File: config.mk
export PLATFORM = ihp-sg13g2
export DESIGN_NAME = piso_serializer_flat
export DESIGN_NICKNAME = d
export VERILOG_FILES = /design/src/rtl/piso_serializer_if.sv /design/src/rtl/piso_serializer.sv /design/src/flat_wrapper.sv
export SDC_FILE = /design/constraint.sdc
export NUM_CORES = 1
export LEC_CHECK = 0
export BUFFER_PORTS_ARGS = -buffer_cell sg13g2_buf_2
export CAP_MARGIN = 20
export CORE_AREA = 22 22 85 88
export CTS_CLUSTER_SIZE = 5
export DETAILED_ROUTE_END_ITERATION = 16
export DIE_AREA = 0 0 107 110
export PLACE_DENSITY = 0.5
export SLEW_MARGIN = 20
export SYNTH_ARGS = -nofsm -noshare
export SYNTH_HDL_FRONTEND = slang
export SYNTH_SLANG_ARGS = --single-unit
File: constraint.sdc
create_clock -name clk -period 1.09 [get_ports clk]
set_clock_uncertainty 0.2 [all_clocks]
set_input_delay 0 -clock clk [delete_from_list [all_inputs] [get_ports clk]]
set_output_delay 0 -clock clk [all_outputs]
set_load 0.005 [all_outputs]
File: src/rtl/piso_serializer_if.sv
// Load-side handshake and serial output bundle for piso_serializer.
interface piso_serializer_if #(
    parameter int unsigned WIDTH = 8
);
    logic             load_valid;
    logic             load_ready;
    logic [WIDTH-1:0] din;
    logic             sout;
    logic             sout_valid;
    logic             done;

    // Word source / serial sink side
    modport master (
        output load_valid,
        output din,
        input  load_ready,
        input  sout,
        input  sout_valid,
        input  done
    );

    // Serializer side
    modport slave (
        input  load_valid,
        input  din,
        output load_ready,
        output sout,
        output sout_valid,
        output done
    );
endinterface

File: src/rtl/piso_serializer.sv
// Parallel-in/serial-out serializer: one word per handshake, one bit per clock,
// done pulse in the cycle after the last bit.
module piso_serializer #(
    parameter int unsigned WIDTH     = 8,
    parameter bit          MSB_FIRST = 1'b1
) (
    input  logic               clk,
    input  logic               rst,
    piso_serializer_if.slave   bus
);
    localparam int unsigned CNT_W = $clog2(WIDTH);

    typedef enum logic [1:0] {
        IDLE  = 2'd0,
        SHIFT = 2'd1,
        DONE  = 2'd2
    } state_t;

    state_t             state;
    logic [WIDTH-1:0]   shreg;
    logic [CNT_W-1:0]   cnt;
    logic               done_q;
    logic [WIDTH-1:0]   shreg_next_c;
    logic               accept_c;

    // Next shift-register value; the vacated end fills with 0 so an emptied register reads 0
    always_comb begin
        shreg_next_c = shreg;
        if (MSB_FIRST) begin
            shreg_next_c = {shreg[WIDTH-2:0], 1'b0};
        end else begin
            shreg_next_c = {1'b0, shreg[WIDTH-1:1]};
        end
    end

    assign accept_c = bus.load_valid && bus.load_ready;

    // Control FSM, bit counter and shift register
    always_ff @(posedge clk) begin
        if (rst) begin
            state  <= IDLE;
            shreg  <= '0;
            cnt    <= '0;
            done_q <= 1'b0;
        end else begin
            done_q <= 1'b0;
            case (state)
                IDLE: begin
                    if (accept_c) begin
                        shreg <= bus.din;
                        cnt   <= '0;
                        state <= SHIFT;
                    end
                end
                SHIFT: begin
                    shreg <= shreg_next_c;
                    if (cnt == CNT_W'(WIDTH - 1)) begin
                        cnt    <= '0;
                        state  <= DONE;
                        done_q <= 1'b1;
                    end else begin
                        cnt <= cnt + CNT_W'(1);
                    end
                end
                DONE: begin
                    if (accept_c) begin
                        shreg <= bus.din;
                        cnt   <= '0;
                        state <= SHIFT;
                    end else begin
                        state <= IDLE;
                    end
                end
                default: begin
                    // Unreachable encoding: recover quietly to IDLE
                    state <= IDLE;
                    shreg <= '0;
                    cnt   <= '0;
                end
            endcase
        end
    end

    // Outputs decoded straight from flops; sout is a single register bit
    assign bus.load_ready = ((state == IDLE) || (state == DONE)) && !rst;
    assign bus.sout_valid = (state == SHIFT);
    assign bus.sout       = MSB_FIRST ? shreg[WIDTH-1] : shreg[0];
    assign bus.done       = done_q;

endmodule

File: src/flat_wrapper.sv
// flat-port wrapper written by rule: the top's interface ports become plain ports
module piso_serializer_flat 
#(
    parameter int unsigned WIDTH     = 8,
    parameter bit          MSB_FIRST = 1'b1
)
  (clk, rst, bus_load_valid, bus_din, bus_load_ready, bus_sout, bus_sout_valid, bus_done);
  piso_serializer_if #(.WIDTH(WIDTH)) bus_i ();
  input  logic clk;
  input  logic rst;
  input wire logic [$bits(bus_i.load_valid)-1:0] bus_load_valid;
  input wire logic [$bits(bus_i.din)-1:0] bus_din;
  output wire logic [$bits(bus_i.load_ready)-1:0] bus_load_ready;
  output wire logic [$bits(bus_i.sout)-1:0] bus_sout;
  output wire logic [$bits(bus_i.sout_valid)-1:0] bus_sout_valid;
  output wire logic [$bits(bus_i.done)-1:0] bus_done;
  assign bus_i.load_valid = bus_load_valid;
  assign bus_i.din = bus_din;
  assign bus_load_ready = bus_i.load_ready;
  assign bus_sout = bus_i.sout;
  assign bus_sout_valid = bus_i.sout_valid;
  assign bus_done = bus_i.done;
  piso_serializer #(.WIDTH(WIDTH), .MSB_FIRST(MSB_FIRST)) u_core (.clk(clk), .rst(rst), .bus(bus_i));
endmodule
# Word-level counts from Yosys, hierarchy flattened
# Index checks and enable logic that the tools add are counted.
word_totals:
  elab_cells: 30
  ff_bits: 14
  inputBits: 11
  out_inout_bits: 4
classes:
  n_mux: 10
  add_sub_neg: 1
  bitwise: 1
  eq_ne: 6
  n_reduce_logical: 8
op_table:
  columns: ["operator", "n"]
  rows:
  - ["case mux 8 bit (2 select lines)", 1]
  - ["2-to-1 mux 8 bit", 1]
  - ["2-to-1 mux 3 bit", 2]
  - ["!= test 2 x 1 -> 1 bit, second input constant", 3]
  - ["case mux 2 bit (3 select lines)", 1]
  - ["case mux 3 bit (2 select lines)", 1]
  - ["2-to-1 mux 2 bit", 2]
  - ["OR reduction 2 bit", 2]
  - ["adder 3 x 1 -> 3 bit, second input constant", 1]
  - ["equality test 3 bit, second input constant", 1]
  - ["equality test 2 x 1 -> 1 bit, second input constant", 1]
  - ["equality test 2 bit, second input constant", 1]
  - ["logical AND 1 bit", 2]
  - ["logical NOT 2 bit", 1]
  - ["2-to-1 mux 1 bit", 2]
  - ["AND reduction 2 bit", 1]
  - ["logical NOT 1 bit", 1]
  - ["logical OR 1 bit", 1]
  - ["inverter 1 bit", 1]

# Depth between registers and ports, before layout
# Gate-level depths: netlist of run 1.
depth:
  ltp_word: 6
  ltp_mapped: 4
  depth_no_buf: 3

# Least setup slack after synthesis of run 1
# Ideal clock, no wire load.
synth_path:
  path_kind: "register to register"
  startpoint: "reg u_core.state[0]"
  endpoint: "reg u_core.cnt[2]"
  path_slack_ns: 0.188
  path_stages_with_launch: 4
  period_less_slack_ns: 0.902
  setup_ns: 0.128
  n_path_buf: 0
  t_arrival_ns: 0.574
  t_required_ns: 0.762
  path_cell_list: "dfrbpq_1 nor2b_2 nand2b_2 o21ai_1"
synth_between:
  word_cells_on_any_way: 9
  classes_between: "3 x eq/ne; 1 x mux; 5 x reduce/logical"
synth_lines:
  columns: ["item", "line", "rtl"]
  rows:
  - ["start, declared", "piso_serializer.sv:19", "state_t state;"]
  - ["start signal, assigned", "piso_serializer.sv:41", "state <= IDLE;"]
  - ["start signal, assigned", "piso_serializer.sv:52", "state <= SHIFT;"]
  - ["start signal, assigned", "piso_serializer.sv:59", "state <= DONE;"]
  - ["equality test 2 x 1 -> 1 bit", null, null]
  - ["via bus_sout_valid", "flat_wrapper.sv:15", "output wire logic [$bits(bus_i.sout_valid)-1:0] bus_sout_valid;"]
  - ["case mux 3 bit (2 select lines)", "piso_serializer.sv:47", "case (state)"]
  - ["end signal, assigned", "piso_serializer.sv:62", "cnt <= cnt + CNT_W'(1);"]
  - ["end, declared", "piso_serializer.sv:21", "logic [CNT_W-1:0] cnt;"]
# The timed path passes the listed nets, and every way through them passes these cells.
# A chain may end at the register's enable or synchronous reset.

# Worst setup path in the final report of run 1
layout_path:
  startpoint: "in bus_load_valid"
  endpoint: "reg u_core.shreg[7]"
layout_between:
  elab_chain_len: 2
layout_lines:
  columns: ["item", "line", "rtl"]
  rows:
  - ["start, declared", "flat_wrapper.sv:11", "input wire logic [$bits(bus_i.load_valid)-1:0] bus_load_valid;"]
  - ["logical AND 1 bit", "piso_serializer.sv:36", "assign accept_c = bus.load_valid && bus.load_ready;"]
  - ["!= test 2 x 1 -> 1 bit (no source line)", null, null]
  - ["end signal, assigned", "piso_serializer.sv:50", "shreg <= bus.din;"]
  - ["end signal, assigned", "piso_serializer.sv:56", "shreg <= shreg_next_c;"]
  - ["end signal, assigned", "piso_serializer.sv:67", "shreg <= bus.din;"]
  - ["end, declared", "piso_serializer.sv:20", "logic [WIDTH-1:0] shreg;"]
# Every way passes these cells.

==> impl_metrics.json, run 1 <==
{
  "clkPwrFrac_pct": 15.7,
  "route.metal3.wl_um": 763,
  "sw_frac_of_total_pct": 15.9,
  "whs_ns": 0.117,
  "dpl_worst_slack_ns": 0.0847,
  "nets": 118,
  "vias": 512,
  "switchingPower_mw": 0.158,
  "drv_slew": 0,
  "synth_warnings": 1,
  "gp_congestion": 0.457,
  "slew_headroom_pct": 93.9,
  "timing.rr.start": "u_core.state[0]$_SDFFE_PP0P_",
  "cts_num_sinks": 14,
  "grt_start_max_net_pins": 9,
  "layout_commonest_cell": "buf_2",
  "grt_overflow": 0,
  "antenna_cells": 0,
  "reg2reg_depth": 4,
  "internal_power_mw": 0.840,
  "cts_tree": "built",
  "grt_pass1_vias": 544,
  "drv_cap": 0,
  "worstHoldPathType": "flip-flop to flip-flop",
  "drv_fanout": 0,
  "metal4_length_um": 39,
  "die_y_um": 110,
  "synth_cell_type_count": 18,
  "die_w_um": 107,
  "tapCellCount": 0,
  "power_density_nw_per_um2": 608,
  "metal2_length_mm": 1.30,
  "hold_viol_final": 0,
  "crit_path_start_kind": "input port",
  "endpoint": "u_core.shreg[7]$_SDFFE_PP0P_",
  "min_period_over_period_pct": 93.0,
  "clockRootBuffer": "buf_2",
  "die-area_sq_um": 11800,
  "ios": 15,
  "postRouteAntennaNets": 0,
  "core_sq_um": 4040,
  "finalCoreUtilization_pct": 40.7,
  "drt_iter0_drc": 31,
  "h-tree-depth": 1,
  "cts_buffer_depth": 2,
  "outcome": "complete, no violations",
  "min_period_ns": 1.01,
  "rows": 17,
  "r2r_end": "u_core.shreg[3]$_SDFFE_PP0P_",
  "synth.avg_cell_area_sq_um": 19.5,
  "postCtsSetupBuffers": 0,
  "grtUsageTotal_pct": 2.79,
  "place_hpwl_mm": 1.55,
  "dr.pass1.iters": 4,
  "synth_area_sq_um": 1230,
  "power.leakage_nw": 155,
  "routed_wl_mm": 2.10,
  "drc": 0,
  "rsz0062_at_grt": "no",
  "worstSetupPathType": "input port to flip-flop",
  "crit_start": "bus_load_valid",
  "fin_ws_ns": 0.0762,
  "syn_inst": 63,
  "endpoint_kind": "flip-flop",
  "ff2ff_setup_slack_ns": 0.08,
  "wl_per_cell_um": 20.0,
  "cp.required_ns": 0.95,
  "floorplan.initialDensity_pct": 30.4,
  "pwr-share-comb_pct": 11.5,
  "portBuffers": 14,
  "grt_pass1_wl_mm": 3.48,
  "timing.setup.tns_ns": 0,
  "clk_pin_slew_ns": 0.08,
  "insertion_delay_ns": 0.17,
  "synth_seq_cells": 14,
  "drive_gt1_share_pct": 21.0,
  "crit_fanout": 8,
  "cts_buffers": 3,
  "cp_data_arrival_time_ns": 0.87,
  "final_cell_mix": "buf_2 (20), dfrbpq_1 (14), tiehi (14), nor2_1 (10), dlygate4sd3_1 (10)",
  "vdd_drop_max_uv": 1650,
  "antenna_found_initial": 0,
  "power_frac_seq_pct": 72.8,
  "finalPower_mw": 0.999,
  "max_freq_mhz": 986,
  "worstMarginPinSlew_ns": 0.152,
  "vias_per_cell": 4.88,
  "setup_viol": 0,
  "ys_seq_area_share_pct": 55.8,
  "area_delta_synth_final_pct": 33.8
}
==> sequential cells by signal, indices dropped and copies added (netlist names) <==
signal           count
u_core.bus.done      1
u_core.state         2
u_core.cnt           3
u_core.shreg         8
==> logic make-up after synthesis <==
logic type	Yosys count	share of synthesized area (%)
xor+xnor	2	2.36
buf+inv	3	2.95
compound gates	11	8.99
mux	8	11.8
other cells	1	0.591
flops	14	55.8
simple gates	24	17.4
==> cells in the mapped netlist, drive strengths merged <==
| library cell | n | area [sq um] |
|---|---|---|
| a21oi | 4 | 36.3 |
| a22oi | 6 | 65.1 |
| and2 | 1 | 9.07 |
| buf | 2 | 30.8 |
| dfrbpq | 14 | 686 |
| inv | 1 | 5.44 |
| mux2 | 8 | 145 |
| nand2 | 5 | 36.3 |
| nand2b | 2 | 23.6 |
| nand3 | 1 | 9.07 |
| nand3b | 4 | 50.8 |
| nor2 | 10 | 72.6 |
| nor2b | 1 | 12.7 |
| o21ai | 1 | 9.07 |
| tiehi | 1 | 7.26 |
| xor2 | 2 | 29.0 |
==> per-layer routing <==
metal	up-vias	global-route usage, %	part of all wire, %
Metal5	-	0	0
Metal4	0	0	1.9
Metal1	299	-	-
Metal3	7	3.69	36
Metal2	206	7.97	62
==> repair_timing <==
item,4_1_cts,5_1_grt
resized for setup,0,2
hold endpoints to repair,14,0
endpoints found under the setup margin,0,4
hold buffers,10,0
==> worst min path at each step <==
| stage | startpoint | to | slack, ns | depth (start not counted) |
|---|---|---|---|---|
| 4_1_cts | u_core.shreg[6]$_SDFFE_PP0P_ | u_core.shreg[7]$_SDFFE_PP0P_ | 0.12 | 2 |
| 3_5_place_dp | rst | u_core.shreg[6]$_SDFFE_PP0P_ | -0.02 | 2 |
| 5_1_grt | u_core.shreg[6]$_SDFFE_PP0P_ | u_core.shreg[7]$_SDFFE_PP0P_ | 0.15 | 2 |
| 3_3_place_gp | rst | u_core.shreg[6]$_SDFFE_PP0P_ | -0.02 | 2 |
| 2_1_floorplan | rst | bus_load_ready | -0.17 | 1 |
| 6_report | u_core.shreg[6]$_SDFFE_PP0P_ | u_core.shreg[7]$_SDFFE_PP0P_ | 0.12 | 2 |
==> area by class of cell <==
cell class / count / area (sq um)
Fill cell: 267 / 2400
Sequential cell: 14 / 686
Multi-Input combinational cell: 45 / 499
Timing Repair Buffer: 28 / 325
Tie cell: 14 / 102
Clock buffer: 3 / 27.2
Inverter: 1 / 5.44
==> per-stage QoR <==
step           instance area [sq um]  instances
6_report                        1640        105
5_1_grt                         1640        105
4_1_cts                         1640        105
3_5_place_dp                    1450         92
3_3_place_gp                    1450         92
2_1_floorplan                   1320         76
==> critical path, cell delays in order <==
cell and delay (ns):
dlygate4sd3_1 0.36, buf_2 0.13, buf_2 0.11, mux2_1 0.14
nand2_1 0.05, a21oi_1 0.08
==> power by group through the flow <==
stage	sequential, mW	clock [mW]	combinational, mW
4_1_cts	0.726	0.166	0.114
2_1_floorplan	0.741	0	0.0626
6_report	0.727	0.157	0.115
3_3_place_gp	0.742	0	0.0921
3_5_place_dp	0.743	0	0.0913
5_1_grt	0.727	0.180	0.128
(Power assumes the default switching activity.)
==> inputs of run 2 (changes only) <==
--- a/config.mk
+++ b/config.mk
@@ -11,6 +11,7 @@
 export CTS_CLUSTER_SIZE = 5
 export DETAILED_ROUTE_END_ITERATION = 16
 export DIE_AREA = 0 0 107 110
+export MAX_ROUTING_LAYER = Metal4
 export PLACE_DENSITY = 0.5
 export SLEW_MARGIN = 20
 export SYNTH_ARGS = -nofsm -noshare
==> run 2 against run 1 <==
Sequential share of layout area is the same. Die area is the same. Worst setup slack lost 0.0014 ns. Worst hold slack lost 0.0036 ns. Non-clock buffer count is the same. Critical endpoint is now u_core.shreg[5]$_SDFFE_PP0P_.
==> impl_metrics.json, run 2 (same netlist as run 1, synthesis figures left out) <==
{
  "outcome": "complete, no violations",
  "cp_common_cell": "buf_2",
  "gp_congestion": 0.562,
  "drv_fanout": 0,
  "power.leakage_nw": 155,
  "ff2ff_setup_slack_ns": 0.08,
  "cts_num_sinks": 14,
  "area_delta_synth_final_pct": 33.8,
  "grt_overflow": 0,
  "rsz0062_at_grt": "no",
  "place_hpwl_mm": 1.55,
  "final_cell_mix": "buf_2 (20), dfrbpq_1 (14), tiehi (14), nor2_1 (10), dlygate4sd3_1 (10)",
  "max_stage_delay_ns": 0.36,
  "worstMarginPinSlew_ns": 0.157,
  "crit_path_start_kind": "input port",
  "route.metal3.wl_um": 776,
  "die_y_um": 110,
  "whs_ns": 0.113,
  "setup_viol": 0,
  "grt_start_max_net_pins": 9,
  "min_period_ns": 1.02,
  "die-area_sq_um": 11800,
  "portBuffers": 14,
  "cp.required_ns": 0.94,
  "max_freq_mhz": 985,
  "drt_iter0_drc": 22,
  "floorplan.initialDensity_pct": 30.4,
  "postRouteAntennaNets": 0,
  "grtUsageTotal_pct": 3.87,
  "dr.pass1.iters": 4,
  "finalPower_mw": 1.00,
  "antenna_cells": 0,
  "worstSetupPathType": "input port to flip-flop",
  "metal4_length_um": 0,
  "path_buf_inv": 3,
  "cts_buffer_depth": 2,
  "vias_per_cell": 4.84,
  "cp_data_arrival_time_ns": 0.87,
  "cp_top_family": "buffers and inverters",
  "layout_commonest_cell": "buf_2",
  "die_w_um": 107,
  "tapCellCount": 0,
  "insertion_delay_ns": 0.18,
  "crit_fanout": 8,
  "cp_slowest_cell": "dlygate4sd3_1",
  "vdd_drop_max_uv": 1660,
  "vias": 508,
  "routed_wl_mm": 2.12,
  "cts_buffers": 3,
  "nets": 118,
  "h-tree-depth": 1,
  "power_density_nw_per_um2": 608,
  "ios": 15,
  "min_period_over_period_pct": 93.1,
  "hold_viol_final": 0,
  "postCtsSetupBuffers": 0,
  "slew_headroom_pct": 93.7,
  "worstHoldPathType": "flip-flop to flip-flop",
  "cts_tree": "built",
  "drv_cap": 0,
  "antenna_found_initial": 0,
  "grt_pass1_vias": 551,
  "regMostFlops": "u_core.shreg",
  "clk_pin_slew_ns": 0.08,
  "wl_per_cell_um": 20.2,
  "metal2_length_mm": 1.35,
  "largest_reg_flops": 8,
  "rows": 17,
  "clockRootBuffer": "buf_2",
  "top_regs": "u_core.shreg: 8 flops, u_core.cnt: 3 flops, u_core.state: 2 flops",
  "drv_slew": 0,
  "fill_cells": 267,
  "path_cells": "dlygate4sd3_1, buf_2, buf_2, mux2_1, nand2_1, a21oi_1",
  "grt_pass1_wl_mm": 3.48,
  "drc": 0,
  "endpoint_kind": "flip-flop",
  "timing.setup.tns_ns": 0,
  "core_sq_um": 4040,
  "drive_gt1_share_pct": 21.0
}
## run 2: worst paths after layout
kind,from,endpoint,depth (start not counted)
setup / recovery,bus_load_valid,u_core.shreg[5]$_SDFFE_PP0P_,6
hold / removal,u_core.shreg[6]$_SDFFE_PP0P_,u_core.shreg[7]$_SDFFE_PP0P_,2
setup reg to reg,u_core.state[0]$_SDFFE_PP0P_,u_core.shreg[3]$_SDFFE_PP0P_,4
hold reg to reg,u_core.shreg[6]$_SDFFE_PP0P_,u_core.shreg[7]$_SDFFE_PP0P_,2
## run 2: timing repair
item	CTS	global route
setup endpoints to repair	0	4
resized for setup	0	2
endpoints found under the hold margin	14	0
hold buffers	10	0
## run 2: worst reg2reg max path, stage by stage, from the launching register on
cell      delay, ns
dfrbpq_1       0.23
nor2b_2        0.17
buf_2          0.13
a22oi_1        0.08
nor2_1         0.08
## run 2: routing by layer
layer	up-vias	share of wire [%]	track usage, %
Metal4	0	0	0
Metal5	-	0	-
Metal2	208	63	7.97
Metal3	0	37	3.69
Metal1	300	-	-
## run 2: metrics by stage
stage	cell area, sq um	worst slack [ns]	util [%]	instances
floorplan	1320	0.188	-	76
finish	1640	0.0748	40.7	105
CTS	1640	0.0506	40.6	105
detailed placement	1450	0.0847	35.9	92
global placement	1450	0.133	35.9	92
global route	1640	0.0110	40.7	105
## run 2: where the power goes
part	switching, mW	total [mW]	internal, mW
registers	0.0103	0.727	0.717
clock network	0.102	0.158	0.0556
logic	0.0473	0.115	0.0679
## run 2: area by class of cell
| cell class | count | area [sq um] | share of cell area [%] |
|---|---|---|---|
| tie | 14 | 102 | 6.18 |
| inverter | 1 | 5.44 | 0.331 |
| clock buffer | 3 | 27.2 | 1.66 |
| sequential | 14 | 686 | 41.7 |
| multi-input combinational | 45 | 499 | 30.4 |
| timing repair buffer | 28 | 325 | 19.8 |
==> inputs of run 3 (changes only) <==
==> constraint.sdc (replaced) <==
create_clock -name clk -period 1.16 [get_ports clk]
set_clock_uncertainty 0.2 [all_clocks]
set_input_delay 0 -clock clk [delete_from_list [all_inputs] [get_ports clk]]
set_output_delay 0 -clock clk [all_outputs]
set_load 0.005 [all_outputs]
==> run 3 against run 2 <==
Sequential share of layout area is 0.092 points higher. Worst setup slack better by 0.031 ns. Design area is 0.22% lower. Count of clock-buffer cells in the layout stayed put. Core utilization is 0.090 points lower. Highest routed layer is now Metal4.
==> impl_metrics.json, run 3 (same netlist as run 1, synthesis figures left out) <==
{
  "outcome": "complete, no violations",
  "hold_viol_final": 0,
  "grt_start_max_net_pins": 9,
  "metal2_length_mm": 1.22,
  "min_period_over_period_pct": 90.9,
  "clk_pin_slew_ns": 0.07,
  "cp_top_family": "buffers and inverters",
  "worstMarginPinSlew_ns": 0.152,
  "largest_reg_flops": 8,
  "top_regs": "u_core.shreg: 8 flops, u_core.cnt: 3 flops, u_core.state: 2 flops",
  "grt_pass1_wl_mm": 3.38,
  "timing.setup.tns_ns": 0,
  "drc": 0,
  "drv_fanout": 0,
  "timing.rr.start": "u_core.state[0]$_SDFFE_PP0P_",
  "setup_viol": 0,
  "insertion_delay_ns": 0.17,
  "dr.pass1.iters": 4,
  "clockRootBuffer": "buf_2",
  "sw_frac_of_total_pct": 15.4,
  "metal4_length_um": 17,
  "nets": 118,
  "power_frac_seq_pct": 73.2,
  "die_y_um": 110,
  "finalPower_mw": 0.933,
  "postRouteAntennaNets": 0,
  "postCtsSetupBuffers": 0,
  "power.leakage_nw": 155,
  "grtUsageTotal_pct": 3.73,
  "grt_pass1_vias": 554,
  "antenna_found_initial": 0,
  "cts_buffer_depth": 2,
  "antenna_cells": 0,
  "clkPwrFrac_pct": 15.3,
  "layout_commonest_cell": "buf_2",
  "floorplan.initialDensity_pct": 30.4,
  "crit_path_start_kind": "input port",
  "place_hpwl_mm": 1.56,
  "path_buf_inv": 3,
  "drive_gt1_share_pct": 19.0,
  "drt_iter0_drc": 19,
  "crit_fanout": 8,
  "grt_overflow": 0,
  "die-area_sq_um": 11800,
  "regMostFlops": "u_core.shreg",
  "internal_power_mw": 0.789,
  "rsz0062_at_grt": "no",
  "drv_cap": 0,
  "cp_data_arrival_time_ns": 0.90,
  "cts_buffers": 3,
  "rows": 17,
  "cp_slowest_cell": "dlygate4sd3_1",
  "h-tree-depth": 1,
  "area_delta_synth_final_pct": 33.5,
  "route.metal3.wl_um": 789,
  "vias_per_cell": 5.01,
  "tapCellCount": 0,
  "endpoint_kind": "flip-flop",
  "wl_per_cell_um": 19.3,
  "gp_congestion": 0.562,
  "portBuffers": 14,
  "worstSetupPathType": "input port to flip-flop",
  "path_cells": "dlygate4sd3_1, buf_2, buf_1, mux2_1, nand2_1, a21oi_1",
  "vdd_drop_max_uv": 2420,
  "min_from": "u_core.shreg[6]$_SDFFE_PP0P_",
  "final_cell_mix": "buf_2 (18), dfrbpq_1 (14), tiehi (14), nor2_1 (10), dlygate4sd3_1 (10)",
  "vias": 526,
  "max_freq_mhz": 949,
  "routed_wl_mm": 2.03,
  "pwr-share-comb_pct": 11.6,
  "cts_tree": "built",
  "die_w_um": 107,
  "min_period_ns": 1.05,
  "core_sq_um": 4040,
  "drv_slew": 0,
  "switchingPower_mw": 0.144,
  "worstHoldPathType": "flip-flop to flip-flop",
  "slew_headroom_pct": 93.9,
  "max_stage_delay_ns": 0.36,
  "crit_start": "bus_load_valid",
  "ios": 15,
  "cp.required_ns": 1.01,
  "power_density_nw_per_um2": 569,
  "cts_num_sinks": 14
}
## run 3: changes by cell type in the layout (fill, tap and decap cells not counted)
| cell | delta |
|---|---|
| buf_1 | +2 |
| buf_2 | -2 |
## run 3: final cells by class
class | count | area [sq um]
tie cells | 14 | 102
flip-flops and latches | 14 | 686
fillers | 264 | 2400
clock buffers | 3 | 27.2
repair buffers | 28 | 321
multi-input cells | 45 | 499
inverters | 1 | 5.44
## run 3: power by group through the flow
stage	clock network [mW]	logic [mW]	registers (mW)
finish	0.142	0.108	0.683
global route	0.169	0.121	0.681
CTS	0.153	0.108	0.681
detailed placement	0	0.0866	0.697
global placement	0	0.0881	0.697
floorplan	0	0.0588	0.696
## run 3: worst reg2reg max path, stage by stage (launching register included)
cell	delay [ns]
dfrbpq_1	0.20
nor2b_2	0.15
buf_1	0.14
a22oi_1	0.09
nor2_1	0.09
## run 3: worst paths after layout
path                                       end  slack [ns]  depth (start not counted)
hold / removal    u_core.shreg[7]$_SDFFE_PP0P_        0.12                          2
setup reg to reg  u_core.shreg[3]$_SDFFE_PP0P_        0.17                          4
hold reg to reg   u_core.shreg[7]$_SDFFE_PP0P_        0.12                          2
setup / recovery  u_core.shreg[6]$_SDFFE_PP0P_        0.11                          6
## run 3: routing by layer
layer   track usage (%)  share of wire, %  vias up
Metal1                -                 -      302
Metal2             7.60                60      217
Metal3             3.63                39        7
Metal4                0              0.84        0
Metal5                -                 0        -
## run 3: metrics by stage
stage | instance area [sq um] | hold slack, ns | util [%] | cells | setup WS (ns)
2_1_floorplan | 1320 | -0.170 | - | 76 | 0.258
3_3_place_gp | 1450 | -0.00505 | 35.9 | 92 | 0.208
3_5_place_dp | 1450 | -0.0123 | 35.9 | 92 | 0.219
4_1_cts | 1640 | 0.128 | 40.6 | 105 | 0.116
5_1_grt | 1640 | 0.146 | 40.6 | 105 | 0.0658
6_report | 1640 | 0.120 | 40.6 | 105 | 0.106
## run 3: repair_timing
item                                   in CTS  in global routing
gates resized for setup                     0                  0
setup endpoints to repair                   0                  0
endpoints found under the hold margin      14                  0
hold buffers                               10                  0
